`src/rtl/timer_compare.sv`:
```
// Compare/interrupt unit fed by the free-running timer count.
// One event per distinct count value; optional periodic compare advance.
module timer_compare #(
  parameter int CNT_W  = 32,
  parameter int MCNT_W = 8
) (
  input  logic             clk,
  input  logic             rst,
  input  logic [CNT_W-1:0] count_i,
  input  logic [1:0]       A,
  input  logic [31:0]      WD,
  input  logic             WE,
  output logic [31:0]      RD,
  output logic             irq
);

  logic [CNT_W-1:0]  cmp;
  logic [CNT_W-1:0]  period;
  logic [CNT_W-1:0]  count_prev;
  logic [2:0]        ctrl;
  logic              match;
  logic              overrun;
  logic [MCNT_W-1:0] mcount;

  logic en, periodic, ie;
  logic hit;
  logic wr_cmp, wr_per, wr_ctrl, wr_stat;
  logic clr_match, clr_ovr, clr_mcnt;
  logic [MCNT_W-1:0] mcount_inc;

  assign en       = ctrl[0];
  assign periodic = ctrl[1];
  assign ie       = ctrl[2];

  // a held count must not retrigger, so require a value change
  assign hit = en
             & (count_i == cmp)
             & (count_i != count_prev);

  assign wr_cmp  = WE & (A == 2'd0);
  assign wr_per  = WE & (A == 2'd1);
  assign wr_ctrl = WE & (A == 2'd2);
  assign wr_stat = WE & (A == 2'd3);

  assign clr_match = wr_stat & WD[0];
  assign clr_ovr   = wr_stat & WD[1];
  assign clr_mcnt  = wr_stat & WD[8];

  assign mcount_inc = (&mcount) ? mcount
                    : mcount + 1'b1;

  always_ff @(posedge clk) begin
    if (rst) begin
      cmp        <= '0;
      period     <= '0;
      count_prev <= '0;
      ctrl       <= '0;
      match      <= 1'b0;
      overrun    <= 1'b0;
      mcount     <= '0;
    end else begin
      count_prev <= count_i;

      if (wr_cmp)
        cmp <= WD[CNT_W-1:0];
      else if (hit && periodic)
        cmp <= cmp + period;

      if (wr_per)
        period <= WD[CNT_W-1:0];

      if (wr_ctrl)
        ctrl <= WD[2:0];

      if (hit)
        match <= 1'b1;
      else if (clr_match)
        match <= 1'b0;

      if (hit && match)
        overrun <= 1'b1;
      else if (clr_ovr)
        overrun <= 1'b0;

      if (hit)
        mcount <= clr_mcnt ? MCNT_W'(1)
                           : mcount_inc;
      else if (clr_mcnt)
        mcount <= '0;
    end
  end

  logic [31:0] stat_rd;

  assign stat_rd = (32'(mcount) << 8)
                 | {30'b0, overrun, match};

  always_comb begin
    RD = '0;
    unique case (A)
      2'd0: RD = 32'(cmp);
      2'd1: RD = 32'(period);
      2'd2: RD = {29'b0, ctrl};
      2'd3: RD = stat_rd;
    endcase
  end

  assign irq = match & ie;

endmodule

```
`config.mk`:
```
export PLATFORM = ihp-sg13g2
export DESIGN_NAME = timer_compare
export DESIGN_NICKNAME = d
export VERILOG_FILES = /design/src/rtl/timer_compare.sv
export SDC_FILE = /design/constraint.sdc
export NUM_CORES = 1
export LEC_CHECK = 0
export CAP_MARGIN = 30
export CORE_UTILIZATION = 65
export DETAILED_ROUTE_END_ITERATION = 7
export DONT_BUFFER_PORTS = 1
export PLACE_DENSITY = 0.89
export SLEW_MARGIN = 5
export SYNTH_ARGS = -nofsm -noshare
export SYNTH_HDL_FRONTEND = slang
export SYNTH_SLANG_ARGS = --single-unit
```
`constraint.sdc`:
```
create_clock -name clk -period 2.6 [get_ports clk]
set_input_delay 0.52 -clock clk [delete_from_list [all_inputs] [get_ports clk]]
set_output_delay 0.52 -clock clk [all_outputs]
set_load 0.01 [all_outputs]
```
After elaboration in Yosys (flattened, before gate mapping) --
Cells that the tools add are included.
Word-level totals: register bits after elaboration 109, bits in latches 0, RAM bits 0, bits in read-only memories 0, memories kept 0
Cells by class: add/sub/neg operators 2, multipliers 0, div/mod/pow operators 0, order comparisons 0, equal/unequal tests 6, shift operators 0, mux-type cells 11, bitwise logic cells 11, reductions and logical operators 9
Operators with widths (count):
- one-hot mux 32 bit (4 select lines) | 1
- two-way mux 32 bit | 2
- adder 32 bit | 1
- equality test 32 bit | 1
- two-way mux 8 bit | 4
- inequality test 32 bit | 1
- bitwise OR 16 x 2 -> 16 bit | 1
- AND 1 bit | 10
- adder 8 x 1 -> 8 bit, second input constant | 1
- AND reduction 8 bit | 1
- nonzero test 2 bit | 4
- equality test 2 bit, second input constant | 2
- two-way mux 1 bit | 4
- equality test 2 x 1 -> 1 bit, second input constant | 1
- logical AND 1 bit | 2
- zero test 2 bit | 1
- inequality test 2 bit, second input constant | 1
- AND reduction 2 bit | 1

Depth between registers and ports, before layout --
Gate-level depths: netlist of the first run.
depth after elaboration 6, depth in mapped cells 16

Worst setup path after synthesis of the first run --
Ideal clock, no wire load.
path kind input to register, from input count_i[30], to register cmp[31], arrival 1.966 ns, slack 0.507 ns, stages 14, buffers on the path 3, path through xnor2_1 > nand3_1 > nor4_1 > nand3_1 > or4_1 > or3_1 > buf_1 > or2_1 > buf_1 > buf_2 > or4_1 > a21oi_1 > a21oi_1 > a21oi_1
On the way: cells in the longest elaborated chain, start to end 5, elaborated cells between the ends (all ways) 6
RTL lines:
- start, declared | RTL line 9 | input logic [CNT_W-1:0] count_i,
- equality test 32 bit | RTL line 37 | & (count_i == cmp)
- AND 1 bit | RTL line 37
- AND 1 bit (*) | RTL line 38 | & (count_i != count_prev);
- logical AND 1 bit (*) | RTL line 66 | else if (hit && periodic)
- nonzero test 2 bit (no source line) (*)
- end signal, assigned | RTL line 65 | cmp <= WD[CNT_W-1:0];
- end signal, assigned | RTL line 67 | cmp <= cmp + period;
- end, declared | RTL line 17 | logic [CNT_W-1:0] cmp;
Every way passes the cells marked *; elsewhere a longest branch is shown, timed or not. A chain may end at the register's enable or synchronous reset.

Worst setup path in the final report of the first run --
from register cmp[1], to register cmp[22]
On the way: cells in the longest elaborated chain, start to end 5, elaborated cells between the ends (all ways) 8
RTL lines:
- parallel branches: the longest is 5 deep, another holds adder 32 bit
Several ways; the timed one is not identified. The select of a mux whose other input is x is not followed.

==> reports/qor.txt, run 1 <==
outcome -> finished, violations left
failing checks -> max-fanout violations
crit path capture -> cmp[22]
Synth Instances -> 1111
worst endpoint required time -> 2.77 ns
share of layout cells above drive strength 1 -> 2.29%
largest net degree at the start of global routing -> 94
wire length on Metal4 -> 2180 um
Final Hold Vio Count -> 0
CTS tree -> done
post-synthesis register bit count -> 109
critical path peak fanout -> 6
H-tree lvl count -> 4
core box area -> 0.0222 mm2
Die Ht -> 186 um
top cells by area, synth -> dfrbpq_1 (36%), xor2_1 (6.7%), nand2_1 (6.7%), a21oi_1 (6.5%), nor2_1 (4.4%)
DR iter-0 viols -> 588
initial antenna violation count -> 0
setup_tns -> 0 ns
Critical path origin -> cmp[1]
Max Buffers Root-to-Sink -> 2
Tapcells -> 0
wl on Metal2 -> 16700 um
Peak VDD IR -> 0.00363 V
grt total ovfl -> 0
die area -> 0.0347 mm2
Reg clk slew, reported paths -> 0.03 ns
mapped cell area -> 0.0149 mm2
Yosys top cell area share -> 35.9%
ANT nets after route -> 0
Multi-input gate area -> 0.00837 mm2
vias in the first global route -> 7266
worst-margin pin slew -> 0.364 ns
Worst Reg-to-Reg Cells -> 13
register area -> 0.00534 mm2
sequential fraction of the synthesis area -> 35.9%
crit end category -> register
Ant. Diodes -> 0
r2r endpoint -> cmp[22]
overall power -> 0.00410 W
initial core utilization -> 66.9%
post-CTS resize count -> 0
relative slew slack -> 85.5%
Worst R2R Start -> cmp[1]
max_cap viols -> 0
reg2reg setup slack -> 0.19 ns
dominant cell type by area after synthesis -> dfrbpq_1
syn avg cell area -> 13.4 um2
worst skew pair latency -> 0.30 ns
most frequent cells in the layout -> nand2_1 (137), dfrbpq_1 (109), tiehi (109)
routed wire length -> 32600 um
dpl hpwl -> 25200 um
via count -> 7706
routed vias/inst -> 6.54
Synth Flop Type -> dfrbpq_1
most common cell after layout, fill and taps aside -> nand2_1
drt wl/cell -> 27.6 um
PwrDens -> 258 mW/mm2
fillers -> 1079
period utilization -> 92.5%
I/O Buffers -> 0
1st-pass router iterations -> 4
Area growth syn-to-layout -> 7.03%
pins over their fanout limit -> 1
die width -> 186 um
Final Wtd Congestion -> 0.507
root buffer cell -> buf_8
Metal3 wire length -> 13700 um
Layout Nets -> 1247
Static Leak -> 467 nW
# clock sinks -> 109
Ys Warns -> 1
skew final -> 0.00626 ns
Slew Viols, Final -> 0
Tmin final -> 2.41 ns
Cell Rows -> 39
critical path arrival -> 2.58 ns
Hold Path Class -> in2reg
final setup vio count -> 0
Remaining DRCs -> 0
kind of critical path -> reg2reg
CTS buffer count -> 17
unrepaired setup endpoints after global routing -> false
overall routing resource usage -> 12.7%
fmax -> 0.416 GHz
# IOs -> 102
synth unique cells -> 35
CP startpoint kind -> register
first-pass GRT wire length -> 50300 um
critical path, stage by stage (launching register included):
cell and delay, ns:
dfrbpq_1 0.23, or2_1 0.14, a221oi_1 0.23, buf_1 0.16
o21ai_1 0.09, a22oi_1 0.15, or4_1 0.16, nand4_1 0.27
a22oi_1 0.24, and2_1 0.19, a21o_2 0.10, nand4_1 0.11
and3_1 0.13, nor3_2 0.08
sequential cells by signal, summed over array words and instances, names as in the netlist:
signal,cells
overrun,1
cmp,32
mcount,8
match,1
ctrl,3
count_prev,32
period,32
layout make-up:
class	instances	area share, %
clock inverters	3	0.103
flip-flops and latches	109	33.6
repair buffers	55	2.60
clock buffers	17	4.71
inverters	42	1.44
multi-input cells	844	52.6
tie cells	109	4.97
synth_stat cells, types with 2 or more instances:
cell,instances
a21o_1,9
a21oi_1,107
a221oi_1,6
a22oi_1,23
and2_1,34
and3_1,10
and4_1,7
buf_1,88
buf_2,24
buf_8,2
dfrbpq_1,109
inv_1,42
mux2_1,7
mux4_1,2
nand2_1,137
nand2b_1,41
nand3_1,24
nand3b_1,8
nand4_1,32
nor2_1,90
nor2b_1,38
nor3_1,41
nor3_2,2
nor4_1,24
o21ai_1,61
or2_1,12
or3_1,9
or4_1,5
xnor2_1,43
xor2_1,69
where the power goes:
part	switching [W]	internal (W)
clock network	0.000485	0.000925
registers	0.0000528	0.00234
logic	0.000167	0.000126
worst min path at each step:
stage | from | end | slack, ns | depth (start not counted)
6_report | rst | period[14] | 0.29 | 1
5_1_grt | count_i[29] | count_prev[29] | 0.26 | 1
4_1_cts | count_i[29] | count_prev[29] | 0.27 | 1
3_5_place_dp | ctrl[2] | ctrl[2] | 0.31 | 2
3_3_place_gp | overrun | overrun | 0.31 | 2
2_1_floorplan | overrun | overrun | 0.28 | 2
through the flow:
step | hold slack (ns) | worst slack [ns] | utilization, % | std cells | instance area (um2)
floorplan | 0.282 | 0.507 | - | 1219 | 15700
global placement | 0.308 | 0.305 | 68.1 | 1157 | 15100
detailed placement | 0.313 | 0.187 | 68.1 | 1157 | 15100
CTS | 0.268 | 0.163 | 71.5 | 1177 | 15900
global route | 0.265 | 0.0428 | 71.6 | 1179 | 15900
finish | 0.287 | 0.194 | 71.6 | 1179 | 15900
kinds of logic (layout without fill, tap and decap cells):
family / Yosys count / after routing / share of synthesized area [%]
other: 1 / 109 / 0.0488
buffers and inverters: 157 / 117 / 7.71
XOR/XNOR: 112 / 112 / 10.9
multiplexers: 9 / 9 / 1.37
AO/OA/AOI/OAI: 207 / 207 / 13.4
AND/OR/NAND/NOR: 516 / 516 / 30.6
flip-flops: 109 / 109 / 35.9
layer usage:
| layer | track usage (%) | share of wire [%] | vias up |
|---|---|---|---|
| Metal5 | 0 | 0.025 | - |
| Metal4 | 1.19 | 6.7 | 2 |
| Metal1 | - | - | 3820 |
| Metal2 | 32.3 | 51 | 3527 |
| Metal3 | 18.9 | 42 | 357 |
repair_timing:
action                     in CTS  in global routing
setup endpoints to repair       0                  3
setup buffers                   0                  2
hold buffers                    0                  0
(Power assumes the default switching activity.)
==> inputs of run 2 (changes only) <==
--- a/config.mk
+++ b/config.mk
@@ -5,11 +5,12 @@
 export SDC_FILE = /design/constraint.sdc
 export NUM_CORES = 1
 export LEC_CHECK = 0
+export BUFFER_PORTS_ARGS = -buffer_cell sg13g2_buf_2
 export CAP_MARGIN = 30
-export CORE_UTILIZATION = 65
+export CORE_UTILIZATION = 60
 export DETAILED_ROUTE_END_ITERATION = 7
-export DONT_BUFFER_PORTS = 1
-export PLACE_DENSITY = 0.89
+export HOLD_SLACK_MARGIN = 0.1
+export PLACE_DENSITY = 0.88
 export SLEW_MARGIN = 5
 export SYNTH_ARGS = -nofsm -noshare
 export SYNTH_HDL_FRONTEND = slang
==> constraint.sdc (replaced) <==
create_clock -name clk -period 2.6 [get_ports clk]
set_input_delay 0.13 -clock clk [delete_from_list [all_inputs] [get_ports clk]]
set_output_delay 0.13 -clock clk [all_outputs]
set_load 0.01 [all_outputs]
==> run 2 against run 1 <==
  * The flow still finishes with violations (max-fanout violations)
  * Utilization rose by 2.9 points
  * Combinational power increased by 58%
  * Global-route usage rose by 0.58 points
  * Sequential power barely moved
  * Setup slack gained 0.023 ns
  * First-iteration DRC count rose by 37%
  * Fmax is 0.95% higher
  * Final area rose by 14%
  * Non-clock buffer count up 197
==> reports/qor.txt, run 2 (synthesis gave the netlist of run 1 again) <==
I/O Buffers -> 101
kind of critical path -> reg2reg
drt wl/cell -> 26.7 um
period utilization -> 91.7%
ANT nets after route -> 0
core box area -> 0.0243 mm2
PwrDens -> 236 mW/mm2
Tapcells -> 0
H-tree lvl count -> 4
crit end category -> register
final setup vio count -> 0
Final Wtd Congestion -> 0.486
Static Leak -> 501 nW
relative slew slack -> 85.6%
Multi-input gate area -> 0.00837 mm2
post-CTS resize count -> 0
Max Buffers Root-to-Sink -> 2
routed vias/inst -> 6.18
worst-margin pin slew -> 0.362 ns
initial core utilization -> 61.1%
Tmin final -> 2.38 ns
Reg clk slew, reported paths -> 0.03 ns
critical path peak fanout -> 6
Area after DPL -> 0.0162 mm2
initial antenna violation count -> 0
unrepaired setup endpoints after global routing -> false
via count -> 8497
dpl hpwl -> 27000 um
critical path arrival -> 2.56 ns
worst endpoint required time -> 2.78 ns
Layout Nets -> 1444
Cell Rows -> 41
Die Ht -> 192 um
DR iter-0 viols -> 805
Hold Path Class -> in2reg
overall routing resource usage -> 13.3%
root buffer cell -> buf_8
largest net degree at the start of global routing -> 17
first-pass GRT wire length -> 55700 um
share of layout cells above drive strength 1 -> 9.08%
final non-filler cell total -> 1376
grt total ovfl -> 0
setup_tns -> 0 ns
outcome -> finished, violations left
skew final -> 0.00831 ns
Post-Place Setup Slack -> 0.194 ns
pins over their fanout limit -> 1
failing checks -> max-fanout violations
# clock sinks -> 109
Remaining DRCs -> 0
cell area after layout -> 0.0181 mm2
fillers -> 1119
register area -> 0.00534 mm2
most common cell after layout, fill and taps aside -> nand2_1
fmax -> 0.420 GHz
Peak VDD IR -> 0.00782 V
CTS buffer count -> 17
placed insts -> 1287
vias in the first global route -> 8023
largest registers -> cmp x32, count_prev x32, period x32
routed wire length -> 36800 um
Ant. Diodes -> 0
Area growth syn-to-layout -> 21.9%
die width -> 192 um
Final Hold Vio Count -> 0
setup ws final -> 0.216 ns
Slew Viols, Final -> 0
1st-pass router iterations -> 5
most frequent cells in the layout -> nand2_1 (137), dfrbpq_1 (109), tiehi (109)
CTS tree -> done
max_cap viols -> 0
worst skew pair latency -> 0.30 ns
# IOs -> 102
die area -> 0.0370 mm2
CP startpoint kind -> register
run 2: cell types whose count changed in the layout (fill, tap and decap cells not counted):
cell and change:
buf_1 +33, buf_2 +98, dlygate4sd3_1 +66
run 2: per-stage QoR:
step | hold WS (ns) | utilization, % | total power, W
floorplan | 0.220 | - | 0.00266
global placement | 0.284 | 66.8 | 0.00278
detailed placement | 0.280 | 66.8 | 0.00280
CTS | 0.120 | 74.4 | 0.00427
global route | 0.123 | 74.5 | 0.00440
finish | 0.138 | 74.5 | 0.00428
run 2: repair_timing:
item | CTS | global route
hold endpoints to repair | 99 | 0
setup buffers | 0 | 3
endpoints found under the setup margin | 0 | 3
hold buffers | 66 | 0
run 2: metal layers:
| layer | vias to the layer above | global-route usage (%) | share of wire, % | wire, um |
|---|---|---|---|---|
| Metal5 | - | 0 | 0 | 0 |
| Metal2 | 3822 | 34.1 | 51 | 18700 |
| Metal1 | 4221 | - | - | - |
| Metal3 | 454 | 19.2 | 40 | 14800 |
| Metal4 | 0 | 1.60 | 9.1 | 3330 |
run 2: final cells by class:
cell class,count,area share (%)
Multi-Input combinational cell,844,46.2
Sequential cell,109,29.5
Timing Repair Buffer,252,14.5
Tie cell,109,4.37
Clock buffer,17,4.14
Inverter,42,1.26
Clock inverter,3,0.0901
run 2: report_power, final:
group	internal (W)	switching [W]
Combinational	0.000216	0.000247
Sequential	0.00234	0.0000530
Clock	0.000925	0.000500
run 2: path summary, 6_finish.rpt:
kind	from	to	slack (ns)	cells past startpoint
worst max-delay path	cmp[1]	cmp[21]	0.22	13
worst min-delay path	A[0]	overrun	0.14	4
worst max register to register	cmp[1]	cmp[21]	0.22	13
worst min register to register	overrun	overrun	0.33	2
run 2: worst max-delay path, stage by stage (launching register included):
cell	delay (ns)
dfrbpq_1	0.22
or2_1	0.15
a221oi_1	0.30
o21ai_1	0.21
a22oi_1	0.20
or4_1	0.15
nand4_1	0.13
buf_4	0.12
a22oi_1	0.15
and2_1	0.19
xor2_1	0.16
or3_1	0.11
and3_1	0.13
nor3_2	0.03
==> inputs of run 3 (changes only) <==
--- a/config.mk
+++ b/config.mk
@@ -7,10 +7,10 @@
 export LEC_CHECK = 0
 export BUFFER_PORTS_ARGS = -buffer_cell sg13g2_buf_2
 export CAP_MARGIN = 30
-export CORE_UTILIZATION = 60
+export CORE_UTILIZATION = 65
 export DETAILED_ROUTE_END_ITERATION = 7
 export HOLD_SLACK_MARGIN = 0.1
-export PLACE_DENSITY = 0.88
+export PLACE_DENSITY = 0.95
 export SLEW_MARGIN = 5
 export SYNTH_ARGS = -nofsm -noshare
 export SYNTH_HDL_FRONTEND = slang
==> constraint.sdc (replaced) <==
create_clock -name clk -period 3 [get_ports clk]
set_input_delay 0.15 -clock clk [delete_from_list [all_inputs] [get_ports clk]]
set_output_delay 0.15 -clock clk [all_outputs]
set_load 0.01 [all_outputs]
==> run 3 against run 2 <==
  * Setup slack gained 0.24 ns
  * Largest cell class unchanged
  * Worst hold slack better by 0.065 ns
  * Critical endpoint is now cmp[22]
  * Highest routed layer is now Metal5
  * Register-to-register slack better by 0.24 ns
  * First-iteration DRC count down 16%
  * The flow still finishes with violations (max-fanout violations)
  * Cell count down 0.51%
==> reports/qor.txt, run 3 (synthesis gave the netlist of run 1 again) <==
worst skew pair latency -> 0.31 ns
Area growth syn-to-layout -> 21.5%
Worst path slowest cell -> a221oi_1
core box area -> 0.0222 mm2
critical path arrival -> 2.73 ns
critical-path cell list -> buf_1 -> a221oi_1 -> o21ai_1 -> a22oi_1 -> or4_1 -> nand4_1 -> a22oi_1 -> and2_1 -> a21o_2 -> nand4_1 -> and3_1 -> nor3_2
clock share of power -> 33.1%
share of layout cells above drive strength 1 -> 8.98%
root buffer cell -> buf_8
Final Wtd Congestion -> 0.487
Max Buffers Root-to-Sink -> 2
PwrDens -> 206 mW/mm2
Die Ht -> 186 um
Peak VDD IR -> 0.00444 V
Static Leak -> 391 nW
worst-margin pin slew -> 0.578 ns
# clock sinks -> 109
dpl hpwl -> 26800 um
setup_tns -> 0 ns
Remaining DRCs -> 0
final setup vio count -> 0
register share of total power -> 55.9%
# IOs -> 102
WHS -> 0.203 ns
P_int -> 0.00302 W
kind of critical path -> reg2reg
pins over their fanout limit -> 1
initial antenna violation count -> 0
relative slew slack -> 77.0%
skew final -> 0.00564 ns
Post-CTS Setup Repair Bufs -> 0
overall routing resource usage -> 14.5%
unrepaired setup endpoints after global routing -> false
Final Hold Vio Count -> 0
max_cap viols -> 0
Tapcells -> 0
Cell Rows -> 39
1st-pass router iterations -> 4
fmax -> 0.392 GHz
outcome -> finished, violations left
fillers -> 864
via count -> 8752
CP startpoint kind -> register
Tmin final -> 2.55 ns
die width -> 186 um
Reg clk slew, reported paths -> 0.03 ns
routed vias/inst -> 6.39
largest registers -> cmp x32, count_prev x32, period x32
Hold Path Class -> in2reg
post-CTS resize count -> 0
H-tree lvl count -> 4
Switching Share -> 18.7%
NetSw -> 0.000693 W
Layout Nets -> 1437
Crit path largest cell delay -> 0.32 ns
Slew Viols, Final -> 0
period utilization -> 84.9%
routed wire length -> 37200 um
worst endpoint required time -> 3.18 ns
Ant. Diodes -> 0
failing checks -> max-fanout violations
die area -> 0.0347 mm2
I/O Buffers -> 101
vias in the first global route -> 8205
initial core utilization -> 66.9%
most common cell after layout, fill and taps aside -> nand2_1
largest net degree at the start of global routing -> 17
DR iter-0 viols -> 680
Comb power frac -> 11.0%
critical path peak fanout -> 8
most frequent cells in the layout -> nand2_1 (137), dfrbpq_1 (109), tiehi (109)
CTS buffer count -> 17
drt wl/cell -> 27.2 um
crit end category -> register
CTS Hold Bufs -> 66
grt total ovfl -> 0
first-pass GRT wire length -> 57300 um
CTS tree -> done
ANT nets after route -> 0
[run 3: cell types whose count changed in the layout (fill, tap and decap cells not counted)]
cell and change:
buf_4 -1, buf_1 -5, buf_2 -1
[run 3: critical path, delay by kind of cell (launching register included)]
family	cells	cell delay, ns
buf+inv	1	0.15
flops	1	0.18
simple gates	6	1.01
compound gates	5	1.08
[run 3: worst paths after layout]
| check | from | end | slack, ns | cells after the start |
|---|---|---|---|---|
| worst max-delay path | cmp[2] | cmp[22] | 0.45 | 12 |
| worst min-delay path | A[1] | overrun | 0.20 | 4 |
| worst max register to register | cmp[2] | cmp[22] | 0.45 | 12 |
| worst min register to register | period[5] | period[5] | 0.32 | 2 |
[run 3: cell type report]
type / instances / area, um2 / area share [%]
Clock buffer: 17 / 749 / 4.15
Clock inverter: 3 / 16.3 / 0.0904
Inverter: 42 / 229 / 1.27
Multi-Input combinational cell: 844 / 8370 / 46.4
Sequential cell: 109 / 5340 / 29.6
Tie cell: 109 / 791 / 4.38
Timing Repair Buffer: 245 / 2560 / 14.2
[run 3: routing by layer]
metal	wire length, um	global-route usage [%]	vias up
Metal5	38	0	-
Metal1	-	-	4202
Metal3	15000	20.5	526
Metal2	18800	38.1	4016
Metal4	3310	1.58	8
[run 3: per-stage QoR]
stage / instances / cell area [um2] / power [W] / util, % / worst slack (ns)
after floorplan: 1219 / 15700 / 0.00230 / - / 1.05
after detailed placement: 1283 / 16200 / 0.00242 / 73.0 / 0.594
after global routing: 1369 / 18100 / 0.00381 / 81.3 / 0.182
final: 1369 / 18100 / 0.00371 / 81.3 / 0.452
after global placement: 1283 / 16200 / 0.00241 / 73.0 / 0.679
after CTS: 1369 / 18100 / 0.00369 / 81.3 / 0.535
[run 3: power groups by stage]
stage / logic [W] / clock network [W] / registers, W
after CTS: 0.000388 / 0.00123 / 0.00207
after global placement: 0.000323 / 0 / 0.00209
after global routing: 0.000441 / 0.00129 / 0.00208
after floorplan: 0.000247 / 0 / 0.00206
final: 0.000409 / 0.00123 / 0.00207
after detailed placement: 0.000333 / 0 / 0.00209
